### src/rtl/fwd_hazard_ctrl_pkg.sv
// fwd_hazard_ctrl_pkg: forwarding select encoding and default widths
package fwd_hazard_ctrl_pkg;
  localparam int REG_AW_DEF = 5;
  localparam int CNT_W_DEF = 16;
  localparam logic [1:0] SEL_REG = 2'd0;
  localparam logic [1:0] SEL_MEM = 2'd1;
  localparam logic [1:0] SEL_WB = 2'd2;
endpackage

### src/rtl/fwd_hazard_ctrl_if.sv
// fwd_hazard_ctrl_if: ID-stage operands/controls in (master drives), forwarding selects, stall and stall count out (slave drives)
interface fwd_hazard_ctrl_if #(parameter int REG_AW = 5, parameter int CNT_W = 16);
  logic fwd_en, freeze, flush;
  logic id_valid, id_two_src, id_is_store, id_wb_en, id_mem_r;
  logic [REG_AW-1:0] id_src1, id_src2, id_st_src, id_dest;
  logic [1:0] val1_sel, val2_sel, ST_val_sel;
  logic hazard_stall;
  logic [CNT_W-1:0] stall_cnt;
  modport master (
    output fwd_en, freeze, flush, id_valid, id_two_src, id_is_store, id_wb_en, id_mem_r,
    output id_src1, id_src2, id_st_src, id_dest,
    input val1_sel, val2_sel, ST_val_sel, hazard_stall, stall_cnt
  );
  modport slave (
    input fwd_en, freeze, flush, id_valid, id_two_src, id_is_store, id_wb_en, id_mem_r,
    input id_src1, id_src2, id_st_src, id_dest,
    output val1_sel, val2_sel, ST_val_sel, hazard_stall, stall_cnt
  );
endinterface

### src/rtl/fwd_hazard_ctrl_match.sv
// fwd_match: one operand against EXE/MEM shadow slots -> select, load-use flag, any-hit flag
module fwd_match
  import fwd_hazard_ctrl_pkg::*;
#(
  parameter int REG_AW = REG_AW_DEF
) (
  input  logic [REG_AW-1:0] src,
  input  logic              used,
  input  logic              e_valid,
  input  logic [REG_AW-1:0] e_dest,
  input  logic              e_wb_en,
  input  logic              e_mem_r,
  input  logic              m_valid,
  input  logic [REG_AW-1:0] m_dest,
  input  logic              m_wb_en,
  output logic [1:0]        sel,
  output logic              load_use,
  output logic              hit
);
  logic match_e, match_m;
  always_comb begin
    match_e = used && src != '0 && e_valid && e_wb_en && src == e_dest;
    match_m = used && src != '0 && m_valid && m_wb_en && src == m_dest;
    sel = (match_e && !e_mem_r) ? SEL_MEM : match_m ? SEL_WB : SEL_REG;
    load_use = match_e && e_mem_r;
    hit = match_e || match_m;
  end
endmodule

### src/rtl/fwd_hazard_ctrl.sv
// fwd_hazard_ctrl: forwarding select generation and hazard stall control for the execute stage
// ports: clock, rst_n (async active-low), bus (slave: ID operands/controls in, selects/stall/stall_cnt out)
module fwd_hazard_ctrl
  import fwd_hazard_ctrl_pkg::*;
#(
  parameter int REG_AW = REG_AW_DEF,
  parameter int CNT_W = CNT_W_DEF
) (
  input logic clock,
  input logic rst_n,
  fwd_hazard_ctrl_if.slave bus
);
  logic e_valid_q, e_valid_d, e_wb_en_q, e_wb_en_d, e_mem_r_q, e_mem_r_d;
  logic [REG_AW-1:0] e_dest_q, e_dest_d, m_dest_q, m_dest_d;
  logic m_valid_q, m_valid_d, m_wb_en_q, m_wb_en_d;
  logic [1:0] sel_q [3];
  logic [1:0] sel_d [3];
  logic [1:0] sel [3];
  logic [CNT_W-1:0] stall_cnt_q, stall_cnt_d;
  logic [REG_AW-1:0] src [3];
  logic [2:0] used, lu, hit;
  logic hazard_stall, bubble;
  assign src = '{bus.id_src1, bus.id_src2, bus.id_st_src};
  assign used = {bus.id_valid && bus.id_is_store, bus.id_valid && bus.id_two_src, bus.id_valid};
  for (genvar i = 0; i < 3; i++) begin : g_m
    fwd_match #(.REG_AW(REG_AW)) u_match (
      .src(src[i]), .used(used[i]),
      .e_valid(e_valid_q), .e_dest(e_dest_q), .e_wb_en(e_wb_en_q), .e_mem_r(e_mem_r_q),
      .m_valid(m_valid_q), .m_dest(m_dest_q), .m_wb_en(m_wb_en_q),
      .sel(sel[i]), .load_use(lu[i]), .hit(hit[i])
    );
  end
  always_comb begin
    // without forwarding any in-flight producer blocks; WB is covered by write-before-read
    hazard_stall = !bus.flush && (bus.fwd_en ? |lu : |hit);
    bubble = hazard_stall || bus.flush || !bus.id_valid;
    m_valid_d = bus.freeze ? m_valid_q : e_valid_q;
    m_dest_d = bus.freeze ? m_dest_q : e_dest_q;
    m_wb_en_d = bus.freeze ? m_wb_en_q : e_wb_en_q;
    e_valid_d = bus.freeze ? e_valid_q : !bubble;
    e_dest_d = bus.freeze ? e_dest_q : bus.id_dest;
    e_wb_en_d = bus.freeze ? e_wb_en_q : bus.id_wb_en;
    e_mem_r_d = bus.freeze ? e_mem_r_q : bus.id_mem_r;
    for (int k = 0; k < 3; k++)
      sel_d[k] = bus.freeze ? sel_q[k] : (bubble || !bus.fwd_en) ? SEL_REG : sel[k];
    stall_cnt_d = (bus.freeze || !hazard_stall || &stall_cnt_q) ? stall_cnt_q : stall_cnt_q + CNT_W'(1);
  end
  always_ff @(posedge clock or negedge rst_n) begin
    if (!rst_n) begin
      e_valid_q <= 1'b0;
      e_dest_q <= '0;
      e_wb_en_q <= 1'b0;
      e_mem_r_q <= 1'b0;
      m_valid_q <= 1'b0;
      m_dest_q <= '0;
      m_wb_en_q <= 1'b0;
      sel_q <= '{default: SEL_REG};
      stall_cnt_q <= '0;
    end else begin
      e_valid_q <= e_valid_d;
      e_dest_q <= e_dest_d;
      e_wb_en_q <= e_wb_en_d;
      e_mem_r_q <= e_mem_r_d;
      m_valid_q <= m_valid_d;
      m_dest_q <= m_dest_d;
      m_wb_en_q <= m_wb_en_d;
      sel_q <= sel_d;
      stall_cnt_q <= stall_cnt_d;
    end
  end
  assign bus.val1_sel = sel_q[0];
  assign bus.val2_sel = sel_q[1];
  assign bus.ST_val_sel = sel_q[2];
  assign bus.hazard_stall = hazard_stall;
  assign bus.stall_cnt = stall_cnt_q;
endmodule

### src/flat_wrapper.sv
// flat-port wrapper written by rule: the top's interface ports become plain ports
module fwd_hazard_ctrl_flat import fwd_hazard_ctrl_pkg::*;
#(
  parameter int REG_AW = REG_AW_DEF,
  parameter int CNT_W = CNT_W_DEF
)
  (clock, rst_n, bus_fwd_en, bus_freeze, bus_flush, bus_id_valid, bus_id_two_src, bus_id_is_store, bus_id_wb_en, bus_id_mem_r, bus_id_src1, bus_id_src2, bus_id_st_src, bus_id_dest, bus_val1_sel, bus_val2_sel, bus_ST_val_sel, bus_hazard_stall, bus_stall_cnt);
  fwd_hazard_ctrl_if #(.REG_AW(REG_AW), .CNT_W(CNT_W)) bus_i ();
  input logic clock;
  input logic rst_n;
  input wire logic [$bits(bus_i.fwd_en)-1:0] bus_fwd_en;
  input wire logic [$bits(bus_i.freeze)-1:0] bus_freeze;
  input wire logic [$bits(bus_i.flush)-1:0] bus_flush;
  input wire logic [$bits(bus_i.id_valid)-1:0] bus_id_valid;
  input wire logic [$bits(bus_i.id_two_src)-1:0] bus_id_two_src;
  input wire logic [$bits(bus_i.id_is_store)-1:0] bus_id_is_store;
  input wire logic [$bits(bus_i.id_wb_en)-1:0] bus_id_wb_en;
  input wire logic [$bits(bus_i.id_mem_r)-1:0] bus_id_mem_r;
  input wire logic [$bits(bus_i.id_src1)-1:0] bus_id_src1;
  input wire logic [$bits(bus_i.id_src2)-1:0] bus_id_src2;
  input wire logic [$bits(bus_i.id_st_src)-1:0] bus_id_st_src;
  input wire logic [$bits(bus_i.id_dest)-1:0] bus_id_dest;
  output wire logic [$bits(bus_i.val1_sel)-1:0] bus_val1_sel;
  output wire logic [$bits(bus_i.val2_sel)-1:0] bus_val2_sel;
  output wire logic [$bits(bus_i.ST_val_sel)-1:0] bus_ST_val_sel;
  output wire logic [$bits(bus_i.hazard_stall)-1:0] bus_hazard_stall;
  output wire logic [$bits(bus_i.stall_cnt)-1:0] bus_stall_cnt;
  assign bus_i.fwd_en = bus_fwd_en;
  assign bus_i.freeze = bus_freeze;
  assign bus_i.flush = bus_flush;
  assign bus_i.id_valid = bus_id_valid;
  assign bus_i.id_two_src = bus_id_two_src;
  assign bus_i.id_is_store = bus_id_is_store;
  assign bus_i.id_wb_en = bus_id_wb_en;
  assign bus_i.id_mem_r = bus_id_mem_r;
  assign bus_i.id_src1 = bus_id_src1;
  assign bus_i.id_src2 = bus_id_src2;
  assign bus_i.id_st_src = bus_id_st_src;
  assign bus_i.id_dest = bus_id_dest;
  assign bus_val1_sel = bus_i.val1_sel;
  assign bus_val2_sel = bus_i.val2_sel;
  assign bus_ST_val_sel = bus_i.ST_val_sel;
  assign bus_hazard_stall = bus_i.hazard_stall;
  assign bus_stall_cnt = bus_i.stall_cnt;
  fwd_hazard_ctrl #(.REG_AW(REG_AW), .CNT_W(CNT_W)) u_core (.clock(clock), .rst_n(rst_n), .bus(bus_i));
endmodule
### config.mk
export PLATFORM = ihp-sg13g2
export DESIGN_NAME = fwd_hazard_ctrl_flat
export DESIGN_NICKNAME = d
export VERILOG_FILES = /design/src/rtl/fwd_hazard_ctrl_pkg.sv /design/src/rtl/fwd_hazard_ctrl_if.sv /design/src/rtl/fwd_hazard_ctrl_match.sv /design/src/rtl/fwd_hazard_ctrl.sv /design/src/flat_wrapper.sv
export SDC_FILE = /design/constraint.sdc
export NUM_CORES = 1
export LEC_CHECK = 0
export ABC_CLOCK_PERIOD_IN_PS = 1400
export BUFFER_PORTS_ARGS = -buffer_cell sg13g2_buf_4
export CORE_MARGIN = 20
export CORE_UTILIZATION = 49
export CTS_CLUSTER_SIZE = 4
export DETAILED_ROUTE_END_ITERATION = 7
export GPL_ROUTABILITY_DRIVEN = 0
export MAX_ROUTING_LAYER = Metal4
export PLACE_DENSITY = 0.73
export SLEW_MARGIN = 20
export SYNTH_ARGS = -nofsm -noshare
export SYNTH_HDL_FRONTEND = slang
export SYNTH_SLANG_ARGS = --single-unit
### constraint.sdc
create_clock -name clock -period 1.4 [get_ports clock]
set_input_delay 0.14 -clock clock [delete_from_list [all_inputs] [get_ports clock]]
set_output_delay 0.14 -clock clock [all_outputs]
set_load 0.1 [all_outputs]
==> flow_summary.toml <==
[layout]
nFillCells = 313
stdcell_count = 347
seq_area_mm2 = 0.00185
multiInputGateArea_mm2 = 0.00202
syn_to_final_growth_pct = 45.3
final_design_area_no_fill_mm2 = 0.00548
nets = 372
drive_above_1_share = 0.363
diodes = 0
finish.utilization = 0.754

[global_routing]
first_global_vias = 2061
overflow = 0
track_usage = 0.109
grt_start_max_net_pins = 9
antenna_found_initial = 0
grt_pass1_wl_um = 13700

[placement]
dp_hpwl_um = 6440
placedCellCount = 296
io_buffers = 52
dpl-instance-area_mm2 = 0.00480

[detailed_routing]
vias_per_cell = 5.88
antenna_left = 0
post-route-drc-count = 0
routedWlPerCell_um = 26.0
drt_iter0_drc = 94
first_pass_iters = 4
vias = 2039
wl_um = 9040

[floorplan]
num_rows = 22
ios = 53
core-area_mm2 = 0.00726
die_h_um = 128
die_area_mm2 = 0.0163
die_w_um = 128
tapCellCount = 0
initial_utilization = 0.519

[worst_setup_path]
cp_max_fo = 5
reg2reg_from = "u_core.e_dest_q[4]"
worstPathArrival_ns = 1.42
r2r.worst_path.cells = 10
rrSetupSlack_ns = -0.16
cp-start-kind = "flop"
reg2reg_to = "u_core.bus.stall_cnt[2]"
end_kind = "output port"
crit_required_ns = 1.26
worstSetupPathType = "reg2out"

[yosys]
ys_types = 24
syn-num-nets = 241
seq_area_frac_synth = 0.481
synth_area_per_cell_um2 = 17.9
yosysWarnings = 1
netlist_area_mm2 = 0.00377
syn_inst = 211
ys_ff_latch = 37

[timing]
fin_crit_sh = 1.12
drv_fanout = 0
period_minus_slack_ns = 1.56
layout_setup_ws_ns = -0.162
setup_viol = 20
slew_headroom = 0.900
clock.fmax_ghz = 0.640
worst_pin_slew_ns = 0.251
slew_violations = 0
hold_viol = 0
rsz0062_at_grt = "yes"
fin_skew_ns = 0.00863

[cts]
htree_levels = 3
clkSlewWorstSetupHoldPaths_ns = 0.05
clk_path_buf_depth = 2
cts_buffers = 9
cts_root_buffer = "buf_4"
numClockSinks = 37
clock_latency_ns = 0.23
hold_buffers = 0
cts_tree = "done"

[pwr]
power_mw = 2.37
peakVddDrop_v = 0.00630
p_leak_nw = 155
pwr_density_cell_mw_per_mm2 = 432

[status]
violations = "negative setup slack"
outcome = "finished with violations"

[hold_path]
hp-class = "in2async"

[job]
max-cap-violations = 0
## power by group
group          internal (mW)  total (mW)  switching (mW)
Combinational          0.168       0.310           0.142
Clock                  0.274       0.535           0.261
Sequential              1.47        1.52          0.0486
Total                   1.91        2.37           0.452
## synthesized netlist by cell type
master | count | share of area
a21oi_1 | 4 | 0.0096
o21ai_1 | 7 | 0.017
a22oi_1 | 2 | 0.0058
nor2_1 | 9 | 0.017
a21o_1 | 3 | 0.010
nand3_1 | 8 | 0.019
buf_4 | 2 | 0.0077
nor3_1 | 9 | 0.022
nand2_1 | 24 | 0.046
or2_1 | 7 | 0.017
or3_1 | 1 | 0.0034
inv_1 | 11 | 0.016
mux2_1 | 16 | 0.077
xnor2_1 | 9 | 0.035
buf_1 | 2 | 0.0038
or2_2 | 1 | 0.0029
nand4_1 | 14 | 0.040
nor4_2 | 3 | 0.017
and2_1 | 2 | 0.0048
dfrbpq_1 | 37 | 0.48
a221oi_1 | 5 | 0.019
nor4_1 | 6 | 0.017
xor2_1 | 28 | 0.11
and3_1 | 1 | 0.0034
## worst max path at each step
stage                            startpoint                  endpoint  slack, ns  cells past startpoint
finish                   u_core.e_dest_q[4]          bus_hazard_stall      -0.16                      9
global route             u_core.e_dest_q[0]          bus_hazard_stall      -0.27                     10
global placement         u_core.e_dest_q[1]          bus_hazard_stall      -0.06                      9
detailed placement       u_core.e_dest_q[1]  u_core.bus.stall_cnt[11]      -0.05                      9
floorplan           u_core.bus.stall_cnt[0]   u_core.bus.stall_cnt[5]      -0.06                      8
CTS                      u_core.m_dest_q[0]          bus_hazard_stall      -0.07                      9
## metal layers
| layer | vias to the layer above | track usage | wire length [um] |
|---|---|---|---|
| Metal1 | 1041 | - | - |
| Metal5 | - | - | 0 |
| Metal4 | 0 | 0.00557 | 474 |
| Metal2 | 927 | 0.202 | 4780 |
| Metal3 | 71 | 0.116 | 3780 |
## flip-flops by register name, summed over array words and instances (netlist names)
| signal | count |
|---|---|
| u_core.bus.stall_cnt | 16 |
| u_core.e_dest_q | 5 |
| u_core.m_dest_q | 5 |
| u_core.bus.ST_val_sel | 2 |
| u_core.bus.val1_sel | 2 |
| u_core.bus.val2_sel | 2 |
| u_core.e_mem_r_q | 1 |
| u_core.e_valid_q | 1 |
| u_core.e_wb_en_q | 1 |
| u_core.m_valid_q | 1 |
| u_core.m_wb_en_q | 1 |
## worst max-delay path: stages (launching register included)
cell	delay, ns
dfrbpq_2	0.21
or2_1	0.11
a221oi_1	0.20
buf_1	0.12
a22oi_1	0.11
a21o_1	0.17
nand2_2	0.05
nand2_2	0.05
nor2_2	0.06
buf_8	0.11
## final cells by class
type | instances | share of cell area
Clock inverter | 3 | 0.00298
Inverter | 11 | 0.0109
Multi-Input combinational cell | 159 | 0.369
Clock buffer | 13 | 0.0291
Timing Repair Buffer | 124 | 0.249
Sequential cell | 37 | 0.338
## metrics by stage
stage               setup TNS (ns)  setup slack (ns)  hold slack, ns
floorplan                   -0.367           -0.0614           0.237
global placement            -0.443           -0.0631           0.278
detailed placement          -0.259           -0.0492           0.280
CTS                         -0.118           -0.0668          0.0939
global route                 -3.87            -0.271          0.0786
finish                       -1.87            -0.162          0.0969
## cells by family (layout without fill, tap and decap cells)
family	Yosys count	after routing	share of synthesized area
and+or+nand+nor	85	85	0.211
xor gates and xnor gates	37	37	0.142
DFF	37	37	0.481
AOI/OAI and AO/OA	21	21	0.0616
muxes	16	16	0.0770
buffers and inverters	15	151	0.0274
## layout by cell type (no fill, tap or decap), types with 6 or more instances in the layout
| cell type | instances |
|---|---|
| buf_1 | 64 |
| buf_2 | 8 |
| buf_4 | 60 |
| dfrbpq_1 | 15 |
| dfrbpq_2 | 22 |
| inv_1 | 14 |
| mux2_1 | 16 |
| nand2_1 | 19 |
| nand3_1 | 8 |
| nand4_1 | 14 |
| nor2_2 | 6 |
| nor3_2 | 8 |
| nor4_2 | 8 |
| o21ai_1 | 7 |
| or2_1 | 7 |
| xnor2_1 | 9 |
| xor2_1 | 28 |
## timing repair
action	4_1_cts	5_1_grt
resized for setup	29	19
setup endpoints to repair	13	22
setup buffers	33	16
pin swaps	19	19
No activity file was read; power rests on OpenSTA's default activity.
